**config.mk**
```make
export PLATFORM = asap7
export DESIGN_NAME = object_scan_sequencer
export DESIGN_NICKNAME = d
export VERILOG_FILES = /design/src/rtl/obj_pkg.sv /design/src/rtl/object_scan_sequencer_divider.sv /design/src/rtl/object_scan_sequencer.sv
export SDC_FILE = /design/constraint.sdc
export NUM_CORES = 1
export LEC_CHECK = 0
export ABC_AREA = 1
export BUFFER_PORTS_ARGS = -buffer_cell BUFx4_ASAP7_75t_R
export CORE_UTILIZATION = 62
export CORNER = BC
export DETAILED_ROUTE_END_ITERATION = 6
export PLACE_DENSITY_LB_ADDON = 0.2
export SLEW_MARGIN = 5
export SYNTH_ARGS = -nofsm -noshare
export SYNTH_HDL_FRONTEND = slang
export SYNTH_SLANG_ARGS = --single-unit
export TNS_END_PERCENT = 1
```
**constraint.sdc**
```tcl
# times in ps, capacitances in fF
create_clock -name clk -period 1100 [get_ports clk]
set_clock_uncertainty 10 [all_clocks]
set_input_delay 220 -clock clk [delete_from_list [all_inputs] [get_ports clk]]
set_output_delay 220 -clock clk [all_outputs]
set_load 2 [all_outputs]
```
**src/rtl/obj_pkg.sv**
```systemverilog
// Shared types and helpers for the object scan sequencer: FSM state encoding,
// default widths and the saturating quotient resize.
package obj_pkg;

    localparam int ID_W_DEF    = 8;
    localparam int ACC_W_DEF   = 32;
    localparam int COORD_W_DEF = 11;

    typedef enum logic [2:0] {
        IDLE,
        ISSUE,
        WAIT,
        CHECK,
        DIV_X,
        DIV_Y,
        EMIT,
        DONE
    } scan_state_e;

    // Clamp q to the largest value representable in out_w bits.
    function automatic logic [63:0] sat_resize(input logic [63:0] q, input int unsigned out_w);
        logic [63:0] lim;
        lim = (out_w >= 64) ? '1 : ((64'd1 << out_w) - 64'd1);
        return (q > lim) ? lim : q;
    endfunction

endpackage

```
**src/rtl/object_scan_sequencer_divider.sv**
```systemverilog
// Restoring unsigned divider, one quotient bit per cycle, ACC_W cycles from start to done.
// The dividend carries one extra top bit that must be smaller than the divisor.
module seq_divider #(
    parameter int ACC_W = 32
) (
    input  logic             clk,
    input  logic             reset,
    input  logic             start_i,
    input  logic [ACC_W:0]   dividend_i,
    input  logic [ACC_W-1:0] divisor_i,
    output logic             done_o,
    output logic [ACC_W-1:0] quotient_o
);
    localparam int CW = $clog2(ACC_W + 1);

    logic [ACC_W-1:0] rem_q;
    logic [ACC_W-1:0] q_q;
    logic [ACC_W-1:0] dvs_q;
    logic [CW-1:0]    cnt_q;
    logic             active_q;
    logic             done_q;

    logic [ACC_W-1:0] rem_in;
    logic [ACC_W-1:0] dvs_in;
    logic             bit_in;
    logic [ACC_W:0]   trial;
    logic [ACC_W-1:0] rem_nxt;
    logic             q_bit;

    // The start cycle already performs the first iteration, so done lands ACC_W cycles later.
    always_comb begin
        // NOTE: every combinational output is assigned on all paths to avoid latches.
        if (start_i) begin
            rem_in = {{(ACC_W-1){1'b0}}, dividend_i[ACC_W]};
            bit_in = dividend_i[ACC_W-1];
            dvs_in = divisor_i;
        end else begin
            rem_in = rem_q;
            bit_in = q_q[ACC_W-1];
            dvs_in = dvs_q;
        end
        trial = {rem_in, bit_in};
        if (trial >= {1'b0, dvs_in}) begin
            q_bit   = 1'b1;
            rem_nxt = ACC_W'(trial - {1'b0, dvs_in});
        end else begin
            q_bit   = 1'b0;
            rem_nxt = trial[ACC_W-1:0];
        end
    end

    always_ff @(posedge clk) begin
        // NOTE: state is updated with non-blocking assignments only.
        if (reset) begin
            rem_q    <= '0;
            q_q      <= '0;
            dvs_q    <= '0;
            cnt_q    <= '0;
            active_q <= 1'b0;
            done_q   <= 1'b0;
        end else begin
            done_q <= 1'b0;
            if (start_i) begin
                rem_q    <= rem_nxt;
                q_q      <= {dividend_i[ACC_W-2:0], q_bit};
                dvs_q    <= divisor_i;
                cnt_q    <= CW'(ACC_W - 1);
                active_q <= 1'b1;
            end else if (active_q) begin
                rem_q <= rem_nxt;
                q_q   <= {q_q[ACC_W-2:0], q_bit};
                cnt_q <= cnt_q - 1'b1;
                if (cnt_q == CW'(1)) begin
                    active_q <= 1'b0;
                    done_q   <= 1'b1;
                end
            end
        end
    end

    assign done_o     = done_q;
    assign quotient_o = q_q;

endmodule

```
**src/rtl/object_scan_sequencer.sv**
```systemverilog
// Walks the connected-components table after each frame and streams one centroid per
// non-empty object. Optional round-half-up centroids under CENTROID_ROUND_EN.
module object_scan_sequencer
    import obj_pkg::*;
#(
    parameter int ID_W    = ID_W_DEF,
    parameter int ACC_W   = ACC_W_DEF,
    parameter int COORD_W = COORD_W_DEF,
    parameter int RD_LAT  = 2
) (
    input  logic               clk,
    input  logic               reset,
    input  logic               frame_done,
    input  logic [ID_W-1:0]    num_labels,
    output logic [ID_W-1:0]    obj_id,
    input  logic [ACC_W-1:0]   obj_area,
    input  logic [ACC_W-1:0]   obj_x,
    input  logic [ACC_W-1:0]   obj_y,
    output logic               res_valid,
    input  logic               res_ready,
    output logic [ID_W-1:0]    res_id,
    output logic [COORD_W-1:0] res_cx,
    output logic [COORD_W-1:0] res_cy,
    output logic [ACC_W-1:0]   res_area,
    output logic               busy,
    output logic               scan_done
);
    localparam int WCW = (RD_LAT > 1) ? $clog2(RD_LAT) : 1;

    scan_state_e        state_q;
    logic [ID_W-1:0]    n_lat_q;
    logic [ID_W-1:0]    obj_id_q;
    logic [WCW-1:0]     wait_cnt_q;
    logic [ACC_W-1:0]   area_q;
    logic [ACC_W-1:0]   x_q;
    logic [ACC_W-1:0]   y_q;
    logic [COORD_W-1:0] cx_q;
    logic               res_valid_q;
    logic [ID_W-1:0]    res_id_q;
    logic [COORD_W-1:0] res_cx_q;
    logic [COORD_W-1:0] res_cy_q;
    logic [ACC_W-1:0]   res_area_q;
    logic               busy_q;
    logic               scan_done_q;

    logic               div_start;
    logic               div_done;
    logic [ACC_W:0]     num_x;
    logic [ACC_W:0]     num_y;
    logic [ACC_W:0]     div_dividend;
    logic [ACC_W-1:0]   div_quotient;
    logic [COORD_W-1:0] div_sat;
    logic               last_obj;

`ifdef CENTROID_ROUND_EN
    // The carry out lands in the divider's extra dividend bit; it is below area when area >= 2.
    assign num_x = {1'b0, x_q} + {2'b00, area_q[ACC_W-1:1]};
    assign num_y = {1'b0, y_q} + {2'b00, area_q[ACC_W-1:1]};
`else
    assign num_x = {1'b0, x_q};
    assign num_y = {1'b0, y_q};
`endif

    assign div_start    = ((state_q == CHECK) && (area_q != '0)) || ((state_q == DIV_X) && div_done);
    assign div_dividend = (state_q == DIV_X) ? num_y : num_x;
    assign div_sat      = COORD_W'(sat_resize(64'(div_quotient), COORD_W));
    assign last_obj     = (obj_id_q == n_lat_q);

    seq_divider #(
        .ACC_W(ACC_W)
    ) u_div (
        .clk        (clk),
        .reset      (reset),
        .start_i    (div_start),
        .dividend_i (div_dividend),
        .divisor_i  (area_q),
        .done_o     (div_done),
        .quotient_o (div_quotient)
    );

    always_ff @(posedge clk) begin
        if (reset) begin
            state_q     <= IDLE;
            n_lat_q     <= '0;
            obj_id_q    <= ID_W'(1);
            wait_cnt_q  <= '0;
            area_q      <= '0;
            x_q         <= '0;
            y_q         <= '0;
            cx_q        <= '0;
            res_valid_q <= 1'b0;
            res_id_q    <= '0;
            res_cx_q    <= '0;
            res_cy_q    <= '0;
            res_area_q  <= '0;
            busy_q      <= 1'b0;
            scan_done_q <= 1'b0;
        end else begin
            case (state_q)
                IDLE: begin
                    if (frame_done) begin
                        n_lat_q  <= num_labels;
                        obj_id_q <= ID_W'(1);
                        busy_q   <= 1'b1;
                        state_q  <= (num_labels != '0) ? ISSUE : DONE;
                    end
                end
                ISSUE: begin
                    wait_cnt_q <= '0;
                    state_q    <= WAIT;
                end
                WAIT: begin
                    if (wait_cnt_q == WCW'(RD_LAT - 1)) begin
                        area_q  <= obj_area;
                        x_q     <= obj_x;
                        y_q     <= obj_y;
                        state_q <= CHECK;
                    end else begin
                        wait_cnt_q <= wait_cnt_q + 1'b1;
                    end
                end
                CHECK: begin
                    if (area_q != '0) begin
                        state_q <= DIV_X;
                    end else if (last_obj) begin
                        scan_done_q <= 1'b1;
                        state_q     <= DONE;
                    end else begin
                        obj_id_q <= obj_id_q + ID_W'(1);
                        state_q  <= ISSUE;
                    end
                end
                DIV_X: begin
                    if (div_done) begin
                        cx_q    <= div_sat;
                        state_q <= DIV_Y;
                    end
                end
                DIV_Y: begin
                    if (div_done) begin
                        res_id_q    <= obj_id_q;
                        res_cx_q    <= cx_q;
                        res_cy_q    <= div_sat;
                        res_area_q  <= area_q;
                        res_valid_q <= 1'b1;
                        state_q     <= EMIT;
                    end
                end
                EMIT: begin
                    if (res_ready) begin
                        res_valid_q <= 1'b0;
                        if (last_obj) begin
                            scan_done_q <= 1'b1;
                            state_q     <= DONE;
                        end else begin
                            obj_id_q <= obj_id_q + ID_W'(1);
                            state_q  <= ISSUE;
                        end
                    end
                end
                DONE: begin
                    // An empty scan enters DONE without the pulse and raises it one cycle later.
                    if (scan_done_q) begin
                        scan_done_q <= 1'b0;
                        busy_q      <= 1'b0;
                        state_q     <= IDLE;
                    end else begin
                        scan_done_q <= 1'b1;
                    end
                end
                default: state_q <= IDLE;
            endcase
        end
    end

    assign obj_id    = obj_id_q;
    assign res_valid = res_valid_q;
    assign res_id    = res_id_q;
    assign res_cx    = res_cx_q;
    assign res_cy    = res_cy_q;
    assign res_area  = res_area_q;
    assign busy      = busy_q;
    assign scan_done = scan_done_q;

endmodule

```
==> results of run 1 <==
## through the flow
step	utilization, %	area (um2)
2_1_floorplan	-	265
5_1_grt	68.0	288
6_report	68.0	288
3_3_place_gp	65.8	278
4_1_cts	68.0	288
3_5_place_dp	65.9	279
## cell type report
cell class | instances | area (um2) | share of cell area (%)
Inverter | 356 | 15.7 | 5.45
Tap cell | 152 | 4.43 | 1.54
Clock buffer | 57 | 8.49 | 2.95
Multi-Input combinational cell | 1436 | 152 | 52.9
Sequential cell | 296 | 86.3 | 30.0
Timing Repair Buffer | 198 | 20.4 | 7.09
Clock inverter | 1 | 0.350 | 0.122
## registers in the layout, summed over array words and instances, names as in the netlist
name and cells:
area_q 32, u_div.active_q 1, res_id 8, res_area 32, res_cy 11, state_q 3, u_div.dvs_q 32, cx_q 11
u_div.done_o 1, u_div.rem_q 32, x_q 32, scan_done 1, res_cx 11, u_div.quotient_o 32, obj_id 8, n_lat_q 8
res_valid 1, wait_cnt_q 1, y_q 32, u_div.cnt_q 6, busy 1
## logic make-up (layout without fill, tap and decap cells)
logic type      after synthesis  after routing  synth area share [%]
compound gates              709            709                  29.9
simple gates                685            685                  24.9
flops                       296            296                  32.6
xor+xnor                     42             42                  2.54
buf+inv                     496            612                  10.0
## final timing paths
| check | from | to | slack (ps) | depth (start not counted) |
|---|---|---|---|---|
| hold reg to reg | res_cx[0] | res_cx[0] | 26 | 1 |
| setup reg to reg | state_q[2] | u_div.rem_q[26] | 422 | 17 |
| hold / removal | res_cx[0] | res_cx[0] | 26 | 1 |
| setup / recovery | state_q[2] | u_div.rem_q[26] | 422 | 17 |
## cells in the final DEF (no fill, tap or decap), types with 76 or more instances in the layout
master	instances
OA21x2	177
OR4x1	76
OA211x2	103
AOI21x1	178
AO21x1	91
DFFHQNx1	296
BUFx4	185
NOR2x1	161
OAI21x1	125
NAND2x1	301
INVx1	351
## power by group through the flow
stage / combinational (mW) / sequential [mW] / clock, mW
after global routing: 1.55 / 0.492 / 0.355
final: 1.49 / 0.490 / 0.340
after global placement: 1.45 / 0.503 / 0
after floorplan: 1.31 / 0.499 / 0
after CTS: 1.48 / 0.490 / 0.341
after detailed placement: 1.47 / 0.503 / 0
## per-layer routing
metal	track usage, %	part of all wire (%)	vias to the layer above	wire (um)
M7	0	0	-	0
M6	0	0	0	0
M5	2.27	2.1	0	118
M4	4.10	13	139	746
M3	24.2	45	1245	2530
M2	33.8	39	10300	2200
M1	-	-	7506	-
## Yosys cell counts, drive strengths merged
master	n	share of area [%]
AND4	1	0.039
AOI21	178	7.8
OR3	1	0.033
AND5	3	0.13
AO21	91	3.0
OR5	3	0.13
AOI221	1	0.077
NAND2	306	10
OA211	103	4.5
NAND3	7	0.42
OAI22	1	0.055
BUF	140	4.1
OAI21	125	5.5
INV	356	5.9
OA21	177	6.8
AO32	3	0.13
XOR2	32	1.9
AND2	49	1.6
DFFHQN	296	33
OR4	76	2.9
XNOR2	10	0.61
AOI211	30	2.0
AND3	24	0.79
NOR3	53	3.2
NOR2	162	5.4
==> summary.md, run 1 <==
| Metric | Value |
|---|---|
| Status | `finished, final reports clean` |
| Root buffer cell | `BUFx4` |
| CTS tree | `built` |
| Post-synth cell types | `34` |
| Max Cap Viol | `0` |
| DRT antenna net count | `0` |
| Netlist Area Pre-Place | `265 um2` |
| Detailed Route WL | `5600 um` |
| Buffers & Inverters on Critical Path | `3` |
| Sequential area share after synthesis | `32.6%` |
| Final-report setup violation count | `0` |
| Cell mode on critical path | `NAND2x1` |
| Syn Nets | `2336` |
| Post-CTS Setup Bufs | `0` |
| Critical Path Max Stage Delay | `90 ps` |
| Combinational Power Share | `64.2%` |
| ANT cells | `0` |
| I/O Pins | `181` |
| CORE AREA | `423 um2` |
| Clock share of power | `14.7%` |
| GRT Util Overall | `13.1%` |
| Pre-CTS WS | `443 ps` |
| Initial Util | `62.6%` |
| Non-filler cells, final | `2496` |
| Hpwl dp | `4100 um` |
| Largest net degree at the start of global routing | `116` |
| Hold Worst Slack | `26.2 ps` |
| NetSw | `1.11 mW` |
| YS warnings | `1` |
| Final Critical Period | `678 ps` |
| Router iterations before antenna repair | `4` |
| CTS Hold Buffers Added | `0` |
| CP Max Fanout | `85` |
| Chain of cells forming the critical path | `INVx2 -> NAND2x2 -> NOR2x2 -> BUFx6f -> NOR3x1 -> NAND2x1 -> NAND2x1 -> NOR2x1 -> NAND2x1 -> NOR2x1 -> NAND2x2 -> OAI21x1 -> INVx3 -> OAI21x1 -> NAND2x1 -> NAND2x1 -> AOI21x1` |
| Number of port buffers | `180` |
| Sw Share | `47.8%` |
| Die width | `22.7 um` |
| Internal Power | `1.21 mW` |
| Share of cells above drive strength 1 | `27.3%` |
| RSZ-0062 raised after global routing | `no` |
| CTS max path bufs | `3` |
| Crit path DAT | `727 ps` |
| Max-slew headroom | `16.9%` |
| Final hold violation count | `0` |
| 1st-iter DRT viols | `433` |
| Post-CTS Resized | `0` |
| Setup ws final | `422 ps` |
| Cts bufs inserted | `36` |
| Setup TNS Final | `0 ps` |
| H-tree depth | `2` |
| PwrDens | `8050 mW/mm2` |
| Syn Inst Count | `2228` |
| Final period util | `61.7%` |
| Overflow after GRT | `0` |
| Die ar. | `514 um2` |
| DRC viols | `0` |
| Max VDD drop | `6950 uV` |
| First-pass GRT wire length | `8870 um` |
| Vias in the first global route | `17400` |
| Avg Vias per Cell | `7.68` |
| Worst path required time | `1148 ps` |
| Area growth syn-to-layout | `8.60%` |
| WL per Instance | `2.24 um` |
| Startpoint Class | `flop` |
| Clock transition at the registers of the reported paths | `12 ps` |
| Lkg Pwr | `202 nW` |
| Critical path's top delay family | `simple AND/OR/NAND/NOR gates` |
| Worst Hold Class | `flop to flop` |
| Clock Latency Late Sink | `74 ps` |
| Total clock sinks | `296` |
| Final Wtd Congestion | `0.608` |
| Vias | `19200` |
| Layout fillers | `2220` |
| Reg power frac | `21.2%` |
| Slowest cell on crit path | `OAI21x1` |
| Cells after DPL | `2438` |
| Layout Nets | `2432` |
| Max Fclk | `1470 MHz` |
| Avg Inst Size Synth | `0.119 um2` |
| Register bit total from synthesis | `296` |
| CP Class | `flop to flop` |
| Final Slew Violations | `0` |
| Site Rows | `76` |
| Die Ht | `22.7 um` |
| CP Capture Type | `flop` |
| Worst-Margin Slew | `266 ps` |
| Pwr Total | `2.32 mW` |
Note: power is estimated with default switching activity, not from simulation.
==> run 2, diff against run 1 <==
Settings changed: CORE_UTILIZATION 62 to 55.
Clock period 1100 ps to 610 ps, I/O delays scaled along.
==> run 2 against run 1 <==
  * Sequential power increased by 80%
  * Global-route usage decreased by 1.5 points
  * Die area increased by 12%
  * Critical endpoint is now u_div.rem_q[17]
==> summary.md, run 2 (synthesis results as in run 1) <==
| Metric | Value |
|---|---|
| I/O Pins | `181` |
| RSZ-0062 raised after global routing | `no` |
| DP Area | `280 um2` |
| Layout Nets | `2419` |
| Reg area | `86.3 um2` |
| Max Cap Viol | `0` |
| Setup ws final | `39.6 ps` |
| Overflow after GRT | `0` |
| Buffers & Inverters on Critical Path | `5` |
| Initial Util | `56.1%` |
| Die width | `23.9 um` |
| Router iterations before antenna repair | `4` |
| Post-CTS Resized | `0` |
| WHS Path Cells | `1` |
| CP Max Fanout | `58` |
| First-pass GRT wire length | `8930 um` |
| Layout fillers | `2501` |
| ANT cells | `0` |
| Avg Vias per Cell | `7.65` |
| Crit path DAT | `614 ps` |
| Final Wtd Congestion | `0.601` |
| Final instance area | `287 um2` |
| Reg power frac | `21.5%` |
| R2R depth | `20` |
| Chain of cells forming the critical path | `INVx2 -> NAND2x2 -> NOR2x2 -> AOI21x1 -> BUFx6f -> NAND2x1 -> NOR2x1 -> INVx1 -> NAND2x1 -> NOR2x1 -> NAND2x1 -> NOR2x1 -> NAND2x2 -> OAI21x1 -> INVx3 -> OAI21x1 -> BUFx6f -> NAND2x1 -> NAND2x1 -> AOI21x1` |
| DRC viols | `0` |
| Commonest cells after routing, fill and taps aside | `INVx1, NAND2x1, DFFHQNx1, BUFx4, AOI21x1` |
| Max VDD drop | `15200 uV` |
| Final-report setup violation count | `0` |
| CTS max path bufs | `3` |
| Root buffer cell | `BUFx8` |
| Slowest cell on crit path | `DFFHQNx1` |
| Combinational Power Share | `64.3%` |
| DRT antenna net count | `0` |
| NetSw | `2.00 mW` |
| Cell mode on critical path | `NAND2x1` |
| Detailed Route WL | `5640 um` |
| Total clock sinks | `296` |
| Max Fclk | `1750 MHz` |
| Cells after DPL | `2452` |
| Die ar. | `574 um2` |
| Largest net degree at the start of global routing | `77` |
| Clock Latency Late Sink | `70 ps` |
| Setup TNS Final | `0 ps` |
| Max-slew headroom | `26.8%` |
| WL per Instance | `2.27 um` |
| Site Rows | `80` |
| Worst-Margin Slew | `234 ps` |
| Post-CTS Setup Bufs | `0` |
| Worst path required time | `653 ps` |
| Share of cells above drive strength 1 | `26.6%` |
| Cts bufs inserted | `17` |
| 1st-iter DRT viols | `445` |
| GRT Util Overall | `11.6%` |
| Final Critical Period | `570 ps` |
| Final Slew Violations | `0` |
| Final hold violation count | `0` |
| CTS tree | `built` |
| Vias | `19000` |
| Die Ht | `23.9 um` |
| H-tree depth | `1` |
| Area growth syn-to-layout | `8.22%` |
| CP Capture Type | `flop` |
| Clock share of power | `14.1%` |
| Hpwl dp | `4170 um` |
| Non-filler cells, final | `2481` |
| CP Class | `flop to flop` |
| Final period util | `93.5%` |
| Critical path depth in cells | `20` |
| CTS Hold Buffers Added | `0` |
| Number of port buffers | `180` |
| Pre-CTS WS | `58.4 ps` |
| CORE AREA | `472 um2` |
| Lkg Pwr | `202 nW` |
| Pwr Total | `4.10 mW` |
| Status | `finished, final reports clean` |
| Multi-input logic area | `152 um2` |
| Clock transition at the registers of the reported paths | `15 ps` |
| Sw Share | `48.8%` |
| Startpoint Class | `flop` |
| Vias in the first global route | `17500` |
| Most common cell after layout, fill and taps aside | `INVx1` |
| Critical path's top delay family | `simple AND/OR/NAND/NOR gates` |
| PwrDens | `14300 mW/mm2` |
| Internal Power | `2.10 mW` |
| Critical Path Max Stage Delay | `53 ps` |
| Worst Hold Class | `flop to flop` |
-- run 2: path summary, 6_finish.rpt --
| path | startpoint | to | slack [ps] |
|---|---|---|---|
| min reg2reg | res_cx[5] | res_cx[5] | 26 |
| max | state_q[2] | u_div.rem_q[17] | 40 |
| max reg2reg | state_q[2] | u_div.rem_q[17] | 40 |
| min | res_cx[5] | res_cx[5] | 26 |
-- run 2: power groups by stage --
stage	Sequential (mW)	Combinational [mW]	Clock, mW
global placement	0.907	2.62	0
CTS	0.883	2.64	0.583
floorplan	0.899	2.36	0
detailed placement	0.908	2.63	0
global route	0.884	2.75	0.601
finish	0.881	2.63	0.579
-- run 2: through the flow --
stage | hold slack [ps] | utilization (%)
detailed placement | 26.4 | 59.2
finish | 26.3 | 60.7
global placement | 26.2 | 59.2
CTS | 26.6 | 60.7
global route | 27.6 | 60.7
floorplan | 25.1 | -
-- run 2: layer usage --
metal	wire length (um)	vias to the layer above	track usage [%]
M3	2590	1062	22.2
M4	645	158	3.09
M1	-	7470	-
M6	0	0	0
M7	0	-	0
M5	144	0	2.13
M2	2260	10300	29.2
-- run 2: final cells by class --
class | instances | share of cell area, %
clock buffers | 23 | 2.21
multi-input cells | 1436 | 53.0
inverters | 356 | 5.47
well taps | 160 | 1.63
clock inverters | 6 | 0.229
repair buffers | 204 | 7.32
flip-flops and latches | 296 | 30.1
==> run 3, diff against run 2 <==
Settings changed: ABC_AREA 1 to 0, CORE_UTILIZATION 55 to 54.
==> run 3 against run 2 <==
  * Worst hold slack better by 4.5 ps
  * Critical endpoint is now u_div.rem_q[19]
  * First-iteration DRC count increased by 6.1%
  * Clock-buffer cell count rose by 37
  * Routed wire length fell by 1.9%
  * Via count shrank 5.7%
  * Fmax grew 3.7%
  * Sequential share of layout area is 2.3 points higher
  * Final area down 7.2%
==> summary.md, run 3 <==
| Metric | Value |
|---|---|
| Clock Latency Late Sink | `75 ps` |
| Hold Worst Slack | `30.7 ps` |
| 1st-iter DRT viols | `472` |
| Max Cap Viol | `0` |
| Hpwl dp | `3960 um` |
| Total clock sinks | `296` |
| Root buffer cell | `BUFx4` |
| Final Wtd Congestion | `0.653` |
| Most frequent cells after synthesis | `DFFHQNx1, NAND2x1, OA211x2` |
| Layout Utilization | `59.8%` |
| DRC viols | `0` |
| Area leader, netlist | `DFFHQNx1` |
| ANT cells | `0` |
| Non-filler cells, final | `2186` |
| Detailed Route WL | `5530 um` |
| CP Capture Type | `flop` |
| Final hold violation count | `0` |
| Max VDD drop | `17600 uV` |
| Critical path depth in cells | `13` |
| Overflow after GRT | `0` |
| Status | `finished, final reports clean` |
| Sequential area share after synthesis | `35.6%` |
| R2R depth | `13` |
| Final-report setup violation count | `0` |
| Reg-to-Reg Start | `state_q[1]` |
| Final period util | `90.2%` |
| Final Critical Period | `550 ps` |
| Initial Util | `54.5%` |
| Final Slew Violations | `0` |
| Die Ht | `23.2 um` |
| Post-CTS Setup Bufs | `0` |
| Critical path's top delay family | `simple AND/OR/NAND/NOR gates` |
| Most common cell after layout, fill and taps aside | `DFFHQNx1` |
| Wl on M2 | `2050 um` |
| Layout Nets | `2112` |
| Dominant cells by area after synthesis | `DFFHQNx1, OA211x2, NAND2x1` |
| I/O Pins | `181` |
| GRT Util Overall | `12.1%` |
| CP Class | `flop to flop` |
| Lkg Pwr | `194 nW` |
| CORE AREA | `445 um2` |
| Critical Path Max Stage Delay | `65 ps` |
| Layout fillers | `2374` |
| First-pass GRT wire length | `8420 um` |
| Post-synth cell types | `40` |
| Count leader, synth | `DFFHQNx1` |
| Top cell type's share of synthesized area | `35.6%` |
| Site Rows | `78` |
| Multi-input logic area | `136 um2` |
| Slowest cell on crit path | `DFFHQNx1` |
| Area growth syn-to-layout | `9.80%` |
| Post-CTS Resized | `0` |
| Most used DFF post-synth | `DFFHQNx1` |
| WHS Path Cells | `1` |
| Buffers & Inverters on Critical Path | `1` |
| Share of cells above drive strength 1 | `40.3%` |
| Syn Nets | `2023` |
| Number of port buffers | `180` |
| Avg Inst Size Synth | `0.127 um2` |
| Register bit total from synthesis | `296` |
| CTS Hold Buffers Added | `0` |
| Clock transition at the registers of the reported paths | `13 ps` |
| Cts bufs inserted | `36` |
| Pwr Total | `5.23 mW` |
| Cells after DPL | `2121` |
| Avg Vias per Cell | `8.19` |
| YS warnings | `1` |
| Commonest cells after routing, fill and taps aside | `DFFHQNx1, NAND2x1, OA211x2, INVx1, BUFx4` |
| Top Layer Used | `M5` |
| CTS max path bufs | `3` |
| Worst path required time | `662 ps` |
| CP Max Fanout | `42` |
| Largest net degree at the start of global routing | `137` |
| Routed wl M4 | `521 um` |
| CTS tree | `built` |
| Chain of cells forming the critical path | `NOR2x1 -> AND2x2 -> OA21x2 -> OR3x1 -> AO22x1 -> OR3x1 -> OA211x2 -> OA211x2 -> AOI21x1 -> BUFx3 -> NOR2x2 -> OR5x1 -> NAND3x1` |
| Router iterations before antenna repair | `4` |
| PwrDens | `19700 mW/mm2` |
| Max Fclk | `1820 MHz` |
| Worst-Margin Slew | `297 ps` |
| Vias in the first global route | `15900` |
| WL M3 | `2740 um` |
| Reg area | `86.3 um2` |
| Async SR Flop Fraction | `0%` |
| DRT antenna net count | `0` |
| Die width | `23.2 um` |
| Crit path DAT | `602 ps` |
| WL per Instance | `2.53 um` |
| Setup TNS Final | `0 ps` |
| Vias | `17900` |
| Die ar. | `537 um2` |
| Worst Min Path Start | `res_cy[3]` |
| Syn Inst Count | `1915` |
| Startpoint Class | `flop` |
| Netlist Area Pre-Place | `242 um2` |
| Worst Hold Class | `flop to flop` |
| H-tree depth | `2` |
| RSZ-0062 raised after global routing | `no` |
| Max-slew headroom | `7.30%` |
| Setup crit start | `state_q[1]` |
run 3: cell count changes after synthesis, moves of 51 or more:
cell and change:
NOR2x1 -134, OA21x2 -94, OR3x1 +51, OA211x2 +175
INVx1 -165, AND3x1 +54, AOI21x1 -156, OAI21x1 -105
run 3: per-layer routing:
metal / global-route usage, % / up-vias
M1: - / 6889
M2: 27.9 / 9651
M3: 25.0 / 1152
M4: 2.63 / 205
M5: 3.39 / 0
M6: 0 / 0
M7: 0 / -
run 3: path summary, 6_finish.rpt:
| check | to | slack [ps] |
|---|---|---|
| hold / removal | res_cy[3] | 31 |
| hold reg to reg | res_cy[3] | 31 |
| setup / recovery | u_div.rem_q[19] | 60 |
| setup reg to reg | u_div.rem_q[19] | 60 |
run 3: where the power goes:
part / internal [mW] / total [mW] / switching, mW / leakage [nW]
Clock: 0.391 / 0.670 / 0.279 / 8.30
Combinational: 1.80 / 3.54 / 1.74 / 137
Sequential: 0.906 / 1.02 / 0.113 / 48.7
Total: 3.10 / 5.23 / 2.13 / 194
run 3: cell families (layout without fill, tap and decap cells):
group	count (synthesis)	in the layout	share of synthesized area [%]
adders and majority gates	17	17	0.921
buffers and inverters	342	457	8.20
and+or+nand+nor	622	622	23.3
xor gates and xnor gates	68	68	4.50
AOI/OAI and AO/OA	570	570	27.5
DFF	296	296	35.6
run 3: area by class of cell:
type | count | area share, %
flip-flops and latches | 296 | 32.4
multi-input cells | 1277 | 51.2
well taps | 156 | 1.71
inverters | 188 | 3.10
clock buffers | 60 | 3.54
repair buffers | 205 | 7.90
clock inverters | 4 | 0.126
run 3: per-stage QoR:
step / area (um2) / setup slack [ps]
5_1_grt: 266 / 53.9
3_3_place_gp: 256 / 90.3
6_report: 266 / 60.0
4_1_cts: 266 / 78.0
2_1_floorplan: 242 / 190
3_5_place_dp: 256 / 80.8
